===== config.mk =====
export PLATFORM = asap7
export DESIGN_NAME = csa_multichannel_accumulator_flat
export DESIGN_NICKNAME = d
export VERILOG_FILES = /design/src/rtl/csa_multichannel_accumulator_if.sv /design/src/rtl/csa_multichannel_accumulator.sv /design/src/flat_wrapper.sv
export SDC_FILE = /design/constraint.sdc
export NUM_CORES = 1
export LEC_CHECK = 0
export BUFFER_PORTS_ARGS = -buffer_cell BUFx2_ASAP7_75t_R
export CAP_MARGIN = 20
export CORE_MARGIN = 2
export CORE_UTILIZATION = 45
export CORNER = TC
export CTS_BUF_LIST = BUFx8_ASAP7_75t_R BUFx16f_ASAP7_75t_R
export CTS_CLUSTER_DIAMETER = 8
export DETAILED_ROUTE_END_ITERATION = 10
export PLACE_DENSITY = 0.66
export SYNTH_ARGS = -nofsm -noshare
export SYNTH_HDL_FRONTEND = slang
export SYNTH_SLANG_ARGS = --single-unit

===== constraint.sdc =====
# times in ps, capacitances in fF
create_clock -name clock -period 320 [get_ports clock]
set_input_delay 16 -clock clock [delete_from_list [all_inputs] [get_ports clock]]
set_output_delay 16 -clock clock [all_outputs]
set_load 3 [all_outputs]

===== src/rtl/csa_multichannel_accumulator_if.sv =====
// Handshake bundle for the carry-save multichannel accumulator:
// accumulate port, read-request port and back-pressured result port.
interface csa_multichannel_accumulator_if #(
    parameter int N        = 16,
    parameter int CHANNELS = 4,
    parameter int CW       = (CHANNELS > 1) ? $clog2(CHANNELS) : 1
);
    logic          in_valid;
    logic [CW-1:0] in_channel;
    logic [N-1:0]  in;
    logic          rd_valid;
    logic [CW-1:0] rd_channel;
    logic          rd_clear;
    logic          rd_ready;
    logic          out_valid;
    logic [CW-1:0] out_channel;
    logic [N-1:0]  out;
    logic          out_ready;

    modport master (
        output in_valid, in_channel, in,
        output rd_valid, rd_channel, rd_clear,
        output out_ready,
        input  rd_ready, out_valid, out_channel, out
    );

    modport slave (
        input  in_valid, in_channel, in,
        input  rd_valid, rd_channel, rd_clear,
        input  out_ready,
        output rd_ready, out_valid, out_channel, out
    );
endinterface


===== src/rtl/csa_multichannel_accumulator.sv =====
// Per-channel carry-save accumulators with a two-stage snapshot/resolve
// read-out pipeline (stage A holds u/v, stage B holds the binary sum).
module csa_multichannel_accumulator #(
    parameter int N        = 16,
    parameter int CHANNELS = 4,
    parameter int CW       = (CHANNELS > 1) ? $clog2(CHANNELS) : 1
) (
    input  logic clock,
    input  logic reset,
    csa_multichannel_accumulator_if.slave bus
);
    logic [N-1:0]  r_u [CHANNELS];
    logic [N-1:0]  r_v [CHANNELS];
    logic [N-1:0]  w_u_nxt [CHANNELS];
    logic [N-1:0]  w_v_nxt [CHANNELS];
    logic [N-1:0]  w_maj [CHANNELS];

    logic          r_a_valid;
    logic [N-1:0]  r_a_u;
    logic [N-1:0]  r_a_v;
    logic [CW-1:0] r_a_ch;

    logic          r_out_valid;
    logic [N-1:0]  r_out;
    logic [CW-1:0] r_out_ch;

    logic          w_b_adv;
    logic          w_a_load;
    logic          w_rd_fire;
    logic [N-1:0]  w_snap_u;
    logic [N-1:0]  w_snap_v;

    assign w_b_adv   = !r_out_valid || bus.out_ready;
    assign w_a_load  = !r_a_valid || w_b_adv;
    assign w_rd_fire = bus.rd_valid && w_a_load;

    assign bus.rd_ready    = w_a_load;
    assign bus.out_valid   = r_out_valid;
    assign bus.out_channel = r_out_ch;
    assign bus.out         = r_out;

    // Out-of-range channels match no entry, so they snapshot as zero.
    always_comb begin
        w_snap_u = '0;
        w_snap_v = '0;
        for (int c = 0; c < CHANNELS; c++) begin
            if (bus.rd_channel == CW'(c)) begin
                w_snap_u = r_u[c];
                w_snap_v = r_v[c];
            end
        end
    end

    // A clear colliding with an accumulate leaves only the new addend.
    always_comb begin
        for (int c = 0; c < CHANNELS; c++) begin
            logic acc;
            logic clr;
            acc = bus.in_valid && (bus.in_channel == CW'(c));
            clr = w_rd_fire && bus.rd_clear
                  && (bus.rd_channel == CW'(c));
            w_maj[c] = (bus.in & r_u[c]) | (bus.in & r_v[c])
                     | (r_u[c] & r_v[c]);
            w_u_nxt[c] = r_u[c];
            w_v_nxt[c] = r_v[c];
            if (clr && acc) begin
                w_u_nxt[c] = bus.in;
                w_v_nxt[c] = '0;
            end else if (clr) begin
                w_u_nxt[c] = '0;
                w_v_nxt[c] = '0;
            end else if (acc) begin
                w_u_nxt[c] = bus.in ^ r_u[c] ^ r_v[c];
                w_v_nxt[c] = {w_maj[c][N-2:0], 1'b0};
            end
        end
    end

    always_ff @(posedge clock) begin
        for (int c = 0; c < CHANNELS; c++) begin
            if (reset) begin
                r_u[c] <= '0;
                r_v[c] <= '0;
            end else begin
                r_u[c] <= w_u_nxt[c];
                r_v[c] <= w_v_nxt[c];
            end
        end
    end

    always_ff @(posedge clock) begin
        if (reset) begin
            r_a_valid <= 1'b0;
            r_a_u     <= '0;
            r_a_v     <= '0;
            r_a_ch    <= '0;
        end else if (w_a_load) begin
            r_a_valid <= bus.rd_valid;
            if (bus.rd_valid) begin
                r_a_u  <= w_snap_u;
                r_a_v  <= w_snap_v;
                r_a_ch <= bus.rd_channel;
            end
        end
    end

    always_ff @(posedge clock) begin
        if (reset) begin
            r_out_valid <= 1'b0;
            r_out       <= '0;
            r_out_ch    <= '0;
        end else if (w_b_adv) begin
            r_out_valid <= r_a_valid;
            if (r_a_valid) begin
                r_out    <= r_a_u + r_a_v;
                r_out_ch <= r_a_ch;
            end
        end
    end
endmodule


===== src/flat_wrapper.sv =====
// flat-port wrapper written by rule: the top's interface ports become plain ports
module csa_multichannel_accumulator_flat 
#(
    parameter int N        = 16,
    parameter int CHANNELS = 4,
    parameter int CW       = (CHANNELS > 1) ? $clog2(CHANNELS) : 1
)
  (clock, reset, bus_in_valid, bus_in_channel, bus_in, bus_rd_valid, bus_rd_channel, bus_rd_clear, bus_out_ready, bus_rd_ready, bus_out_valid, bus_out_channel, bus_out);
  csa_multichannel_accumulator_if #(.N(N), .CHANNELS(CHANNELS), .CW(CW)) bus_i ();
  input  logic clock;
  input  logic reset;
  input wire logic [$bits(bus_i.in_valid)-1:0] bus_in_valid;
  input wire logic [$bits(bus_i.in_channel)-1:0] bus_in_channel;
  input wire logic [$bits(bus_i.in)-1:0] bus_in;
  input wire logic [$bits(bus_i.rd_valid)-1:0] bus_rd_valid;
  input wire logic [$bits(bus_i.rd_channel)-1:0] bus_rd_channel;
  input wire logic [$bits(bus_i.rd_clear)-1:0] bus_rd_clear;
  input wire logic [$bits(bus_i.out_ready)-1:0] bus_out_ready;
  output wire logic [$bits(bus_i.rd_ready)-1:0] bus_rd_ready;
  output wire logic [$bits(bus_i.out_valid)-1:0] bus_out_valid;
  output wire logic [$bits(bus_i.out_channel)-1:0] bus_out_channel;
  output wire logic [$bits(bus_i.out)-1:0] bus_out;
  assign bus_i.in_valid = bus_in_valid;
  assign bus_i.in_channel = bus_in_channel;
  assign bus_i.in = bus_in;
  assign bus_i.rd_valid = bus_rd_valid;
  assign bus_i.rd_channel = bus_rd_channel;
  assign bus_i.rd_clear = bus_rd_clear;
  assign bus_i.out_ready = bus_out_ready;
  assign bus_rd_ready = bus_i.rd_ready;
  assign bus_out_valid = bus_i.out_valid;
  assign bus_out_channel = bus_i.out_channel;
  assign bus_out = bus_i.out;
  csa_multichannel_accumulator #(.N(N), .CHANNELS(CHANNELS), .CW(CW)) u_core (.clock(clock), .reset(reset), .bus(bus_i));
endmodule

After elaboration in Yosys (flattened, before gate mapping)
Memories as Yosys holds them, arrays and structs flattened.
Cells that the tools add are included.
Storage, ports and cells
  memories: 2
  memory bits (read-only): 0
  flip-flop bits (word level): 54
  bits of input ports: 26
  latch bits: 0
  output and inout bits: 20
  bits in writable memories: 128
Cells by class
  mux-type cells: 43
  equality and inequality tests: 6
  div/mod/pow operators: 0
  $lt $le $gt $ge: 0
  multiply operators: 0
  reductions and logical operators: 22
  bitwise gates (word level): 36
  shifts and indexed selects: 0
  $add $sub $neg: 1
Memory list
  u_core.r_u: depth 4, width 16, read ports 4, clocked after memory_dff 0, write ports 4, line csa_multichannel_accumulator.sv:12  | logic [N-1:0] r_u [CHANNELS];
  u_core.r_v: depth 4, width 16, read ports 4, clocked after memory_dff 0, write ports 4, line csa_multichannel_accumulator.sv:13  | logic [N-1:0] r_v [CHANNELS];
Operators with widths (number)
  $mux 16: 40
  $and 15x15->15: 12
  $xor 16x16->16: 8
  $or 15x15->15: 8
  $add 16x16->16: 1
  $logic_and 1x1->1: 14
  $eq 2x2->1 const B: 4
  $or 1x1->1: 8
  $eq 2x1->1 const B: 2
  $logic_not 2->1: 2
  $reduce_and 2->1: 2
  $mux 1: 3
  $logic_not 1->1: 2
  $logic_or 1x1->1: 2

Depth between registers and ports, before layout
Gate-level depths: netlist of run 1.
  depth after elaboration: 9
  mapped depth: 9

Worst setup path before layout of run 1
No wires, ideal clock.
  kind: register to register
  from: reg u_core.r_a_u[1]
  to: reg u_core.r_out[13], in the netlist u_core.bus.out[13]
  clock period less this slack: 332.9 ps
  library setup time: 21.3 ps
  path slack: -12.9 ps
  buffers on the path: 0
  data arrival time: 311.7 ps
  stages on the path, launching flop included: 9
  cells stage by stage: DFFHQNx1 NOR2x1 FAx1 MAJx2 OA211x2 OR5x1 AO21x1 OR4x1 NAND3x1
Between the ends
  cells in the longest elaborated chain, start to end: 1
RTL lines
  from (decl): line csa_multichannel_accumulator.sv:19  | logic [N-1:0] r_a_u;
  from (signal assigned): line csa_multichannel_accumulator.sv:100  | r_a_u <= w_snap_u;
  $add 16x16->16: line csa_multichannel_accumulator.sv:115  | r_out <= r_a_u + r_a_v;
  to (signal assigned): line csa_multichannel_accumulator.sv:115
  to (decl): line csa_multichannel_accumulator.sv:24  | logic [N-1:0] r_out;
Every way passes these cells.
A chain may end at the register's enable or synchronous reset.

Final worst setup path of run 1
  from: reg u_core.r_a_u[2]
  to: reg u_core.r_out[13], in the netlist u_core.bus.out[13]
Same word-level chain as after synthesis.

==> flow_metrics.env, run 1 <==
export IMPL_report_final_setup_viol=0
export IMPL_synth_nets=1328
export IMPL_rows=68
export IMPL_drv_cap=0
export IMPL_grt_overflow_total=0
export IMPL_outcome="finished, final reports clean"
export IMPL_synth_comb_area_leader="compound AO/OA/AOI/OAI gates"
export IMPL_clock_latency_ps=83
export IMPL_p_switching_w=0.000489
export IMPL_end_kind="register"
export IMPL_hold_depth=4
export IMPL_root_buffer="BUFx8"
export IMPL_gp_congestion=0.564
export IMPL_rsz0062_at_grt="yes"
export IMPL_crit_fanout=3
export IMPL_m3WireLength_um=1750
export IMPL_worstPathArrival_ps=377
export IMPL_htree_levels=4
export IMPL_grt_pass1_wl_um=5590
export IMPL_grt_max_degree=69
export IMPL_drive_above_1_share=0.420
export IMPL_worst_setup_path_start_kind="register"
export IMPL_wl_m2_um=1460
export IMPL_path_class="reg -> reg"
export IMPL_finalPower_w=0.00178
export IMPL_ant_nets=0
export IMPL_peakVddDrop_v=0.00594
export IMPL_die_w_um=22.7
export IMPL_wl_per_cell_um=2.53
export IMPL_synth_ff_latch_count=177
export IMPL_final_nets=1382
export IMPL_path_clk_slew_ps=14
export IMPL_num_antenna_cells=0
export IMPL_cts_tree="built"
export IMPL_initialDrtViolationCount=296
export IMPL_finalHoldViolations=0
export IMPL_boundaryPins=46
export IMPL_rr_worst_depth=8
export IMPL_syn_instance_count=1245
export IMPL_ys_top_cells_by_area="DFFHQNx1, OA211x2, FAx1"
export IMPL_syn_cell_area_sq_um=158
export IMPL_coreArea_sq_um=342
export IMPL_period_needed_ps=313
export IMPL_cts_setup_buffers=0
export IMPL_dieHeight_um=22.7
export IMPL_initial_core_util=0.462
export IMPL_syn_mean_instance_area_sq_um=0.127
export IMPL_intPower_w=0.00129
export IMPL_final_cell_area_sq_um=172
export IMPL_p_sw_frac=0.274
export IMPL_num_fill_cells=1769
export IMPL_area_growth_pct=8.94
export IMPL_clockPowerShare=0.390
export IMPL_p_leak_nw=157
export IMPL_via_per_inst=7.81
export IMPL_portBuffers=45
export IMPL_cts_buffers=17
export IMPL_synth_simple_area_share=0.226
export IMPL_cts_sinks=177
export IMPL_max_freq_mhz=3190
export IMPL_dp_cells=1381
export IMPL_grt_pass1_vias=10155
export IMPL_pwr_share_comb=0.190
export IMPL_netlist_area_leader_share=0.327
export IMPL_seq_power_share=0.420
export IMPL_fin_worst_skew_ps=7.68
export IMPL_final_instance_count_excl_fill=1447
export IMPL_yosysWarnings=1
export IMPL_route_m4_wl_um=415
export IMPL_slew_headroom=0.535
export IMPL_clockBufferDepth=2
export IMPL_synth_xor_area_share=0.0266
export IMPL_power_density_nw_per_um2=10400
export IMPL_vias=11298
export IMPL_min_path_type="in -> reg"
export IMPL_fin_crit_sh=0.979
export IMPL_dieArea_sq_um=517
export IMPL_seq_area_frac_synth=0.327
export IMPL_worstPathRequired_ps=383
export IMPL_synth_compound_area_share=0.255
export IMPL_grt_usage=0.0859
export IMPL_placed_cell_area_sq_um=163
export IMPL_hpwl_um=2510
export IMPL_synth_flop_cell="DFFHQNx1"
export IMPL_drt_wl_total_um=3660
export IMPL_async_flop_share=0
export IMPL_drc=0
export IMPL_tns_ps=0
export IMPL_yosys_area_share_adder=0.0795
export IMPL_yosys_area_top_type="DFFHQNx1"
export IMPL_drt_first_pass_iters=4
export IMPL_synth_cell_types=41
export IMPL_worst_pin_slew_ps=149
export IMPL_slew_violations=0
-- layer usage --
metal / share of wire / up-vias / GRT usage
M7: 0 / - / 0
M6: 0 / 0 / 0
M4: 0.11 / 42 / 0.0262
M5: 0.011 / 0 / 0.0113
M1: - / 4209 / -
M2: 0.40 / 6336 / 0.208
M3: 0.48 / 711 / 0.172
-- synthesized netlist by cell type, types with 7 or more instances --
library cell,number
DFFHQNx1,177
OA211x2,175
INVx1,143
NAND2x1,110
AND2x2,105
BUFx2,79
AO21x1,72
FAx1,57
OR3x1,55
OR2x2,43
NOR2x1,37
AO22x1,30
AOI21x1,23
OA21x2,14
OAI22x1,14
AND3x1,12
XNOR2x2,12
XOR2x2,12
AND2x4,10
AND4x1,9
BUFx3,7
MAJx2,7
-- cells in the final DEF (no fill, tap or decap), types with 6 or more instances in the layout --
master,count
BUFx2,79
AOI21x1,23
FAx1,57
BUFx16f,18
BUFx3,40
OR4x1,6
OR2x2,43
AND3x1,12
OA211x2,175
AO21x1,72
MAJx2,7
AND4x1,9
XOR2x2,12
OR3x1,55
AND2x2,105
NAND2x1,110
DFFHQNx1,177
XNOR2x2,12
AO22x1,30
INVx1,142
AND2x4,10
OAI22x1,14
NOR2x1,36
INVx2,8
OA21x2,14
-- cell type report --
type / count / area [sq um] / share of cell area
multi-input combinational: 834 / 92.9 / 0.540
sequential: 177 / 51.6 / 0.300
timing repair buffer: 126 / 10.4 / 0.0604
inverter: 143 / 6.30 / 0.0366
clock buffer: 20 / 6.12 / 0.0356
tap: 136 / 3.97 / 0.0231
clock inverter: 11 / 0.700 / 0.00407
-- state kept, by name, indices dropped and copies added, names as in the netlist --
name / cells
u_core.bus.out_valid: 1
u_core.r_v: 60
u_core.r_a_v: 15
u_core.bus.out: 16
u_core.r_a_ch: 2
u_core.bus.out_channel: 2
u_core.r_a_u: 16
u_core.r_u: 64
u_core.r_a_valid: 1
-- critical path, stage by stage, from the launching register on --
cell	delay (ps)
DFFHQNx1	56
INVx2	17
FAx1	24
MAJx2	35
OA211x2	33
OR5x1	45
AO21x1	28
OR4x1	42
NAND3x1	14
-- stage by stage --
step                      setup WS (ps)   util  hold WS, ps
after CTS                         0.957  0.503         1.18
after global routing              -1.84  0.503         2.23
after floorplan                   -2.89      -         21.1
final                              6.65  0.503         2.30
after detailed placement           1.64  0.475         44.6
after global placement             2.75  0.475         44.5
-- power groups by stage --
stage | clock, W | sequential [W] | combinational [W]
floorplan | 0 | 0.000763 | 0.000284
global placement | 0 | 0.000767 | 0.000328
detailed placement | 0 | 0.000768 | 0.000330
CTS | 0.000699 | 0.000750 | 0.000339
global route | 0.000718 | 0.000751 | 0.000356
finish | 0.000695 | 0.000749 | 0.000339
-- path summary, 6_finish.rpt --
check                                       start                               to  slack, ps
setup / recovery     u_core.r_a_u[2]$_SDFFE_PP0P_  u_core.bus.out[13]$_SDFFE_PP0P_          7
hold / removal                          bus_in[8]    u_core.r_u[2][8]$_SDFFE_PP0P_          2
setup reg to reg     u_core.r_a_u[2]$_SDFFE_PP0P_  u_core.bus.out[13]$_SDFFE_PP0P_          7
hold reg to reg   u_core.bus.out[15]$_SDFFE_PP0P_  u_core.bus.out[15]$_SDFFE_PP0P_         64
-- what timing repair did --
action / 4_1_cts / 5_1_grt
resized for setup: 0 / 3
setup endpoints to repair: 0 / 16
hold endpoints to repair: 51 / 0
hold buffers: 35 / 0
-- cells by family (layout without fill, tap and decap cells) --
family | count (synthesis) | after routing
compound gates | 349 | 349
xor+xnor | 26 | 26
fa+ha+maj | 64 | 64
buf+inv | 234 | 300
flops | 177 | 177
simple gates | 395 | 395
(Power assumes the default switching activity.)
==> run 2, diff against run 1 <==
--- a/config.mk
+++ b/config.mk
@@ -5,6 +5,7 @@
 export SDC_FILE = /design/constraint.sdc
 export NUM_CORES = 1
 export LEC_CHECK = 0
+export ABC_AREA = 1
 export BUFFER_PORTS_ARGS = -buffer_cell BUFx2_ASAP7_75t_R
 export CAP_MARGIN = 20
 export CORE_MARGIN = 2
==> run 2 against run 1 <==
Clock power up 1%. Setup slack better by 9.7 ps. Sequential share of layout area down 0.12 points. Total power down 6.2%. Die area up 0.24%.
==> flow_metrics.env, run 2 <==
export IMPL_clockBufferDepth=2
export IMPL_end_kind="register"
export IMPL_grt_pass1_wl_um=5410
export IMPL_crit_fanout=30
export IMPL_grt_overflow_total=0
export IMPL_drt_wl_total_um=3460
export IMPL_async_flop_share=0
export IMPL_hold_worst_slack_ps=2.17
export IMPL_rows=68
export IMPL_via_per_inst=7.68
export IMPL_num_fill_cells=1750
export IMPL_final_nets=1348
export IMPL_worst_pin_slew_ps=175
export IMPL_rr_worst_depth=9
export IMPL_grt_pass1_vias=9912
export IMPL_hold_depth=5
export IMPL_tns_ps=0
export IMPL_p_leak_nw=154
export IMPL_outcome="finished, final reports clean"
export IMPL_syn_cell_area_sq_um=158
export IMPL_coreArea_sq_um=343
export IMPL_die_w_um=22.8
export IMPL_worst_setup_path_start_kind="register"
export IMPL_drt_first_pass_iters=4
export IMPL_wl_m2_um=1350
export IMPL_htree_levels=4
export IMPL_dieArea_sq_um=518
export IMPL_largest_register="u_core.r_u"
export IMPL_dieHeight_um=22.8
export IMPL_drc=0
export IMPL_netlist_area_leader_share=0.326
export IMPL_yosysWarnings=1
export IMPL_ys_top_cells_by_area="DFFHQNx1, FAx1, AOI21x1"
export IMPL_portBuffers=45
export IMPL_synth_flop_cell="DFFHQNx1"
export IMPL_m3WireLength_um=1820
export IMPL_worstPathRequired_ps=375
export IMPL_initialDrtViolationCount=167
export IMPL_ant_nets=0
export IMPL_max_freq_mhz=3290
export IMPL_grt_usage=0.0822
export IMPL_wl_per_cell_um=2.45
export IMPL_mostFrequentLayoutCell="DFFHQNx1"
export IMPL_initial_core_util=0.461
export IMPL_synth_common_cells="DFFHQNx1, AO21x1, OA21x2"
export IMPL_syn_mean_instance_area_sq_um=0.130
export IMPL_cts_buffers=17
export IMPL_cts_sinks=177
export IMPL_report_final_setup_viol=0
export IMPL_period_needed_ps=304
export IMPL_synth_ff_latch_count=177
export IMPL_top_regs="u_core.r_u (64), u_core.r_v (60)"
export IMPL_syn_instance_count=1215
export IMPL_clock_latency_ps=81
export IMPL_slew_headroom=0.455
export IMPL_synth_most_common_cell="DFFHQNx1"
export IMPL_peakVddDrop_v=0.00503
export IMPL_finalHoldViolations=0
export IMPL_grt_max_degree=93
export IMPL_power_density_nw_per_um2=9690
export IMPL_worstPathArrival_ps=359
export IMPL_drv_cap=0
export IMPL_gp_congestion=0.596
export IMPL_num_antenna_cells=0
export IMPL_largest_reg_flops=64
export IMPL_hpwl_um=2510
export IMPL_vias=10853
export IMPL_path_clk_slew_ps=15
export IMPL_min_path_type="in -> reg"
export IMPL_seq_area_frac_synth=0.326
export IMPL_rsz0062_at_grt="no"
export IMPL_synth_cell_types=30
export IMPL_fin_worst_skew_ps=7.58
export IMPL_fin_crit_sh=0.949
export IMPL_cts_tree="built"
export IMPL_root_buffer="BUFx8"
export IMPL_slew_violations=0
export IMPL_path_class="reg -> reg"
export IMPL_yosys_area_top_type="DFFHQNx1"
export IMPL_route_m4_wl_um=228
export IMPL_mostFrequentLayoutCells="DFFHQNx1, AO21x1, OA21x2"
export IMPL_synth_nets=1298
export IMPL_area_growth_pct=9.08
export IMPL_drive_above_1_share=0.290
export IMPL_boundaryPins=46
==> run 2: changes by cell type after synthesis, sizes merged, moves of 25 or more <==
| cell | change |
|---|---|
| AND2 | -76 |
| AO21 | +37 |
| AO22 | -29 |
| AOI21 | +74 |
| AOI221 | +26 |
| INV | -43 |
| NAND2 | -45 |
| NOR2 | +59 |
| OA21 | +95 |
| OA211 | -171 |
| OA22 | +25 |
| OAI21 | +69 |
| OR2 | -41 |
==> run 2: worst max-delay path, stage by stage (launching register included) <==
cell	delay, ps
DFFHQNx1	53
INVx2	15
NAND2x2	13
OAI21x1	25
NOR2x2	24
NAND2x1	34
INVx1	19
BUFx6f	33
OR3x1	40
AOI21x1	13
==> run 2: kinds of logic after synthesis <==
logic type | Yosys count | synth area share
fa+ha+maj | 57 | 0.0735
flops | 177 | 0.326
xor+xnor | 31 | 0.0314
buf+inv | 188 | 0.0707
compound gates | 453 | 0.324
simple gates | 309 | 0.175
==> run 2: layout make-up <==
type                       count  area (sq um)  share of cell area
clock inverter                10         0.671             0.00388
multi-input combinational    850          95.5               0.553
sequential                   177          51.6               0.299
clock buffer                  22          6.33              0.0366
timing repair buffer         119          10.2              0.0588
tap                          136          3.97              0.0230
inverter                     100          4.45              0.0258
==> run 2: timing repair <==
action	in CTS	in global routing
hold buffers	36	2
gates resized for setup	0	0
setup buffers	0	3
endpoints found under the hold margin	74	2
setup endpoints to repair	0	1
==> run 2: path summary, 6_finish.rpt <==
| path | start | slack (ps) | endpoint |
|---|---|---|---|
| worst min-delay path | bus_in[9] | 2 | u_core.r_u[2][9]$_SDFFE_PP0P_ |
| worst max-delay path | u_core.bus.out_valid$_SDFFE_PP0P_ | 16 | u_core.r_u[3][7]$_SDFFE_PP0P_ |
| worst min register to register | u_core.bus.out_channel[1]$_SDFFE_PP0P_ | 53 | u_core.bus.out_channel[1]$_SDFFE_PP0P_ |
| worst max register to register | u_core.bus.out_valid$_SDFFE_PP0P_ | 16 | u_core.r_u[3][7]$_SDFFE_PP0P_ |
==> run 2: report_power, final <==
group	internal [W]	switching [W]	leakage (nW)
clock network	0.000425	0.000279	10.6
logic	0.000104	0.000150	104
registers	0.000690	0.0000251	39.2
==> run 2: layer usage <==
layer	global-route usage	vias to the layer above	share of wire
M7	0	-	0
M6	0	0	0
M5	0.0171	0	0.017
M4	0.0124	34	0.066
M3	0.176	462	0.53
M2	0.190	6251	0.39
M1	-	4106	-
==> run 2: through the flow <==
stage                     cells   util  total power (W)  cell area, sq um  setup WS [ps]
after global routing       1414  0.503          0.00171               173           7.05
final                      1414  0.503          0.00167               173           16.4
after detailed placement   1341  0.474         0.000978               163           22.4
after CTS                  1409  0.502          0.00168               172           13.7
after global placement     1341  0.474         0.000977               163           28.3
after floorplan            1215      -         0.000938               158           31.0
==> run 3, diff against run 2 <==
--- a/config.mk
+++ b/config.mk
@@ -7,7 +7,6 @@
 export LEC_CHECK = 0
 export ABC_AREA = 1
 export BUFFER_PORTS_ARGS = -buffer_cell BUFx2_ASAP7_75t_R
-export CAP_MARGIN = 20
 export CORE_MARGIN = 2
 export CORE_UTILIZATION = 45
 export CORNER = TC
@@ -15,6 +14,7 @@
 export CTS_CLUSTER_DIAMETER = 8
 export DETAILED_ROUTE_END_ITERATION = 10
 export PLACE_DENSITY = 0.66
+export SETUP_SLACK_MARGIN = 30.0
 export SYNTH_ARGS = -nofsm -noshare
 export SYNTH_HDL_FRONTEND = slang
 export SYNTH_SLANG_ARGS = --single-unit
==> run 3 against run 2 <==
Non-clock buffer count increased by 11. Critical endpoint is now u_core.r_u[1][9]$_SDFFE_PP0P_. Clock power barely moved. Final cell count is 0.78% higher. Largest cell class unchanged. Sequential share of layout area decreased by 0.38 points.
==> flow_metrics.env, run 3 (synthesized netlist as in run 2, its figures left out) <==
export IMPL_outcome="finished, final reports clean"
export IMPL_peakVddDrop_v=0.00505
export IMPL_num_fill_cells=1737
export IMPL_largest_reg_flops=64
export IMPL_path_class="reg -> reg"
export IMPL_finalHoldViolations=0
export IMPL_drt_wl_total_um=3580
export IMPL_grt_pass1_wl_um=5420
export IMPL_drv_cap=0
export IMPL_drc=0
export IMPL_largest_register="u_core.r_u"
export IMPL_crit_path_max_incr_delay_ps=53
export IMPL_min_path_type="in -> reg"
export IMPL_drt_first_pass_iters=4
export IMPL_report_final_setup_viol=0
export IMPL_slew_headroom=0.466
export IMPL_dieArea_sq_um=518
export IMPL_worstPathArrival_ps=349
export IMPL_slew_violations=0
export IMPL_p_switching_w=0.000458
export IMPL_p_leak_nw=159
export IMPL_num_antenna_cells=0
export IMPL_mostFrequentLayoutCell="DFFHQNx1"
export IMPL_die_w_um=22.8
export IMPL_grt_usage=0.0823
export IMPL_hpwl_um=2510
export IMPL_end_kind="register"
export IMPL_period_needed_ps=290
export IMPL_grt_max_degree=93
export IMPL_drive_above_1_share=0.300
export IMPL_via_per_inst=7.71
export IMPL_rr_worst_depth=9
export IMPL_grt_overflow_total=0
export IMPL_rrSetupSlack_ps=30
export IMPL_worstPathRequired_ps=379
export IMPL_crit_family="compound AO/OA/AOI/OAI gates"
export IMPL_seq_power_share=0.426
export IMPL_worst_pin_slew_ps=171
export IMPL_grt_pass1_vias=9910
export IMPL_cp_startpoint="u_core.bus.out_valid$_SDFFE_PP0P_"
export IMPL_ant_nets=0
export IMPL_coreArea_sq_um=343
export IMPL_clock_latency_ps=81
export IMPL_rows=68
export IMPL_area_growth_pct=10.5
export IMPL_cp_slowest_cell="DFFHQNx1"
export IMPL_clockBufferDepth=2
export IMPL_final_nets=1359
export IMPL_cts_sinks=177
export IMPL_clockPowerShare=0.420
export IMPL_initial_core_util=0.461
export IMPL_utilization=0.510
export IMPL_worst_setup_path_start_kind="register"
export IMPL_htree_levels=4
export IMPL_wl_per_cell_um=2.51
export IMPL_portBuffers=45
export IMPL_placed_cell_area_sq_um=163
export IMPL_cts_buffers=17
export IMPL_p_sw_frac=0.273
export IMPL_holdPathEnd="u_core.r_u[2][9]$_SDFFE_PP0P_"
export IMPL_fin_worst_skew_ps=7.73
export IMPL_path_clk_slew_ps=15
export IMPL_hp_start="bus_in[9]"
export IMPL_max_freq_mhz=3440
export IMPL_r2r_start="u_core.bus.out_valid$_SDFFE_PP0P_"
export IMPL_tns_ps=0
export IMPL_intPower_w=0.00122
export IMPL_gp_congestion=0.596
export IMPL_fin_crit_sh=0.907
export IMPL_initialDrtViolationCount=218
export IMPL_boundaryPins=46
export IMPL_cts_tree="built"
export IMPL_root_buffer="BUFx8"
export IMPL_vias=10982
export IMPL_rsz0062_at_grt="yes"
export IMPL_mostFrequentLayoutCells="DFFHQNx1, AO21x1, OA21x2"
export IMPL_crit_chain="INVx2 -> NAND2x2 -> OAI21x1 -> NOR2x2 -> NAND2x2 -> BUFx12f -> OA21x2 -> OAI21x1 -> AOI21x1"
export IMPL_top_regs="u_core.r_u (64), u_core.r_v (60)"
export IMPL_hold_worst_slack_ps=2.47
export IMPL_power_density_nw_per_um2=9600
export IMPL_hold_depth=5
export IMPL_rr_endpoint="u_core.r_u[1][9]$_SDFFE_PP0P_"
export IMPL_crit_fanout=33
export IMPL_pwr_share_comb=0.154
export IMPL_final_cell_area_sq_um=175
export IMPL_crit_buf_inv=2
export IMPL_dieHeight_um=22.8
export IMPL_finalPower_w=0.00168
==> run 3: cell types whose count changed in the layout (fill, tap and decap cells not counted), sizes merged <==
cell / delta
BUF: +11
==> run 3: cell type report <==
| type | count | area [sq um] | area share |
|---|---|---|---|
| tap | 136 | 3.97 | 0.0227 |
| inverter | 100 | 4.51 | 0.0258 |
| sequential | 177 | 51.6 | 0.295 |
| multi-input combinational | 850 | 95.8 | 0.548 |
| clock buffer | 22 | 6.33 | 0.0362 |
| timing repair buffer | 130 | 12.0 | 0.0689 |
| clock inverter | 10 | 0.671 | 0.00383 |
==> run 3: worst max path at each step <==
| stage | endpoint | cells past startpoint |
|---|---|---|
| 5_1_grt | u_core.r_u[1][12]$_SDFFE_PP0P_ | 9 |
| 3_3_place_gp | u_core.r_u[0][0]$_SDFFE_PP0P_ | 9 |
| 4_1_cts | u_core.r_u[2][10]$_SDFFE_PP0P_ | 9 |
| 6_report | u_core.r_u[1][9]$_SDFFE_PP0P_ | 9 |
| 3_5_place_dp | u_core.r_u[0][0]$_SDFFE_PP0P_ | 9 |
| 2_1_floorplan | u_core.r_v[0][1]$_SDFFE_PP0P_ | 9 |
==> run 3: power by group through the flow <==
stage / clock [W] / combinational, W / sequential, W
2_1_floorplan: 0 / 0.000207 / 0.000730
3_3_place_gp: 0 / 0.000243 / 0.000734
3_5_place_dp: 0 / 0.000244 / 0.000734
4_1_cts: 0.000708 / 0.000254 / 0.000715
5_1_grt: 0.000726 / 0.000272 / 0.000716
6_report: 0.000705 / 0.000259 / 0.000715
==> run 3: worst register-to-register path, stage delays in order, from the launching register on <==
cell and delay, ps:
DFFHQNx1 53, INVx2 15, NAND2x2 14, OAI21x1 24, NOR2x2 32, NAND2x2 29
BUFx12f 28, OA21x2 47, OAI21x1 13, AOI21x1 13
==> run 3: timing repair <==
| action | 4_1_cts | 5_1_grt |
|---|---|---|
| gates cloned | 0 | 5 |
| hold buffers | 34 | 1 |
| setup buffers | 4 | 8 |
| hold endpoints to repair | 74 | 1 |
| gates resized for setup | 2 | 25 |
| pin swaps | 0 | 16 |
| setup endpoints to repair | 28 | 51 |
==> run 3: per-stage QoR <==
| step | setup slack [ps] | instances |
|---|---|---|
| 2_1_floorplan | 31.0 | 1215 |
| 3_3_place_gp | 28.3 | 1341 |
| 3_5_place_dp | 22.4 | 1341 |
| 4_1_cts | 25.4 | 1411 |
| 5_1_grt | 25.3 | 1425 |
| 6_report | 29.7 | 1425 |
==> run 3: routing by layer <==
| metal | wire [um] | vias up | part of all wire | global-route usage |
|---|---|---|---|---|
| M7 | 0 | - | 0 | 0 |
| M2 | 1390 | 6291 | 0.39 | 0.191 |
| M5 | 68 | 0 | 0.019 | 0.0182 |
| M1 | - | 4128 | - | - |
| M3 | 1850 | 525 | 0.52 | 0.174 |
| M4 | 267 | 38 | 0.075 | 0.0129 |
| M6 | 0 | 0 | 0 | 0 |
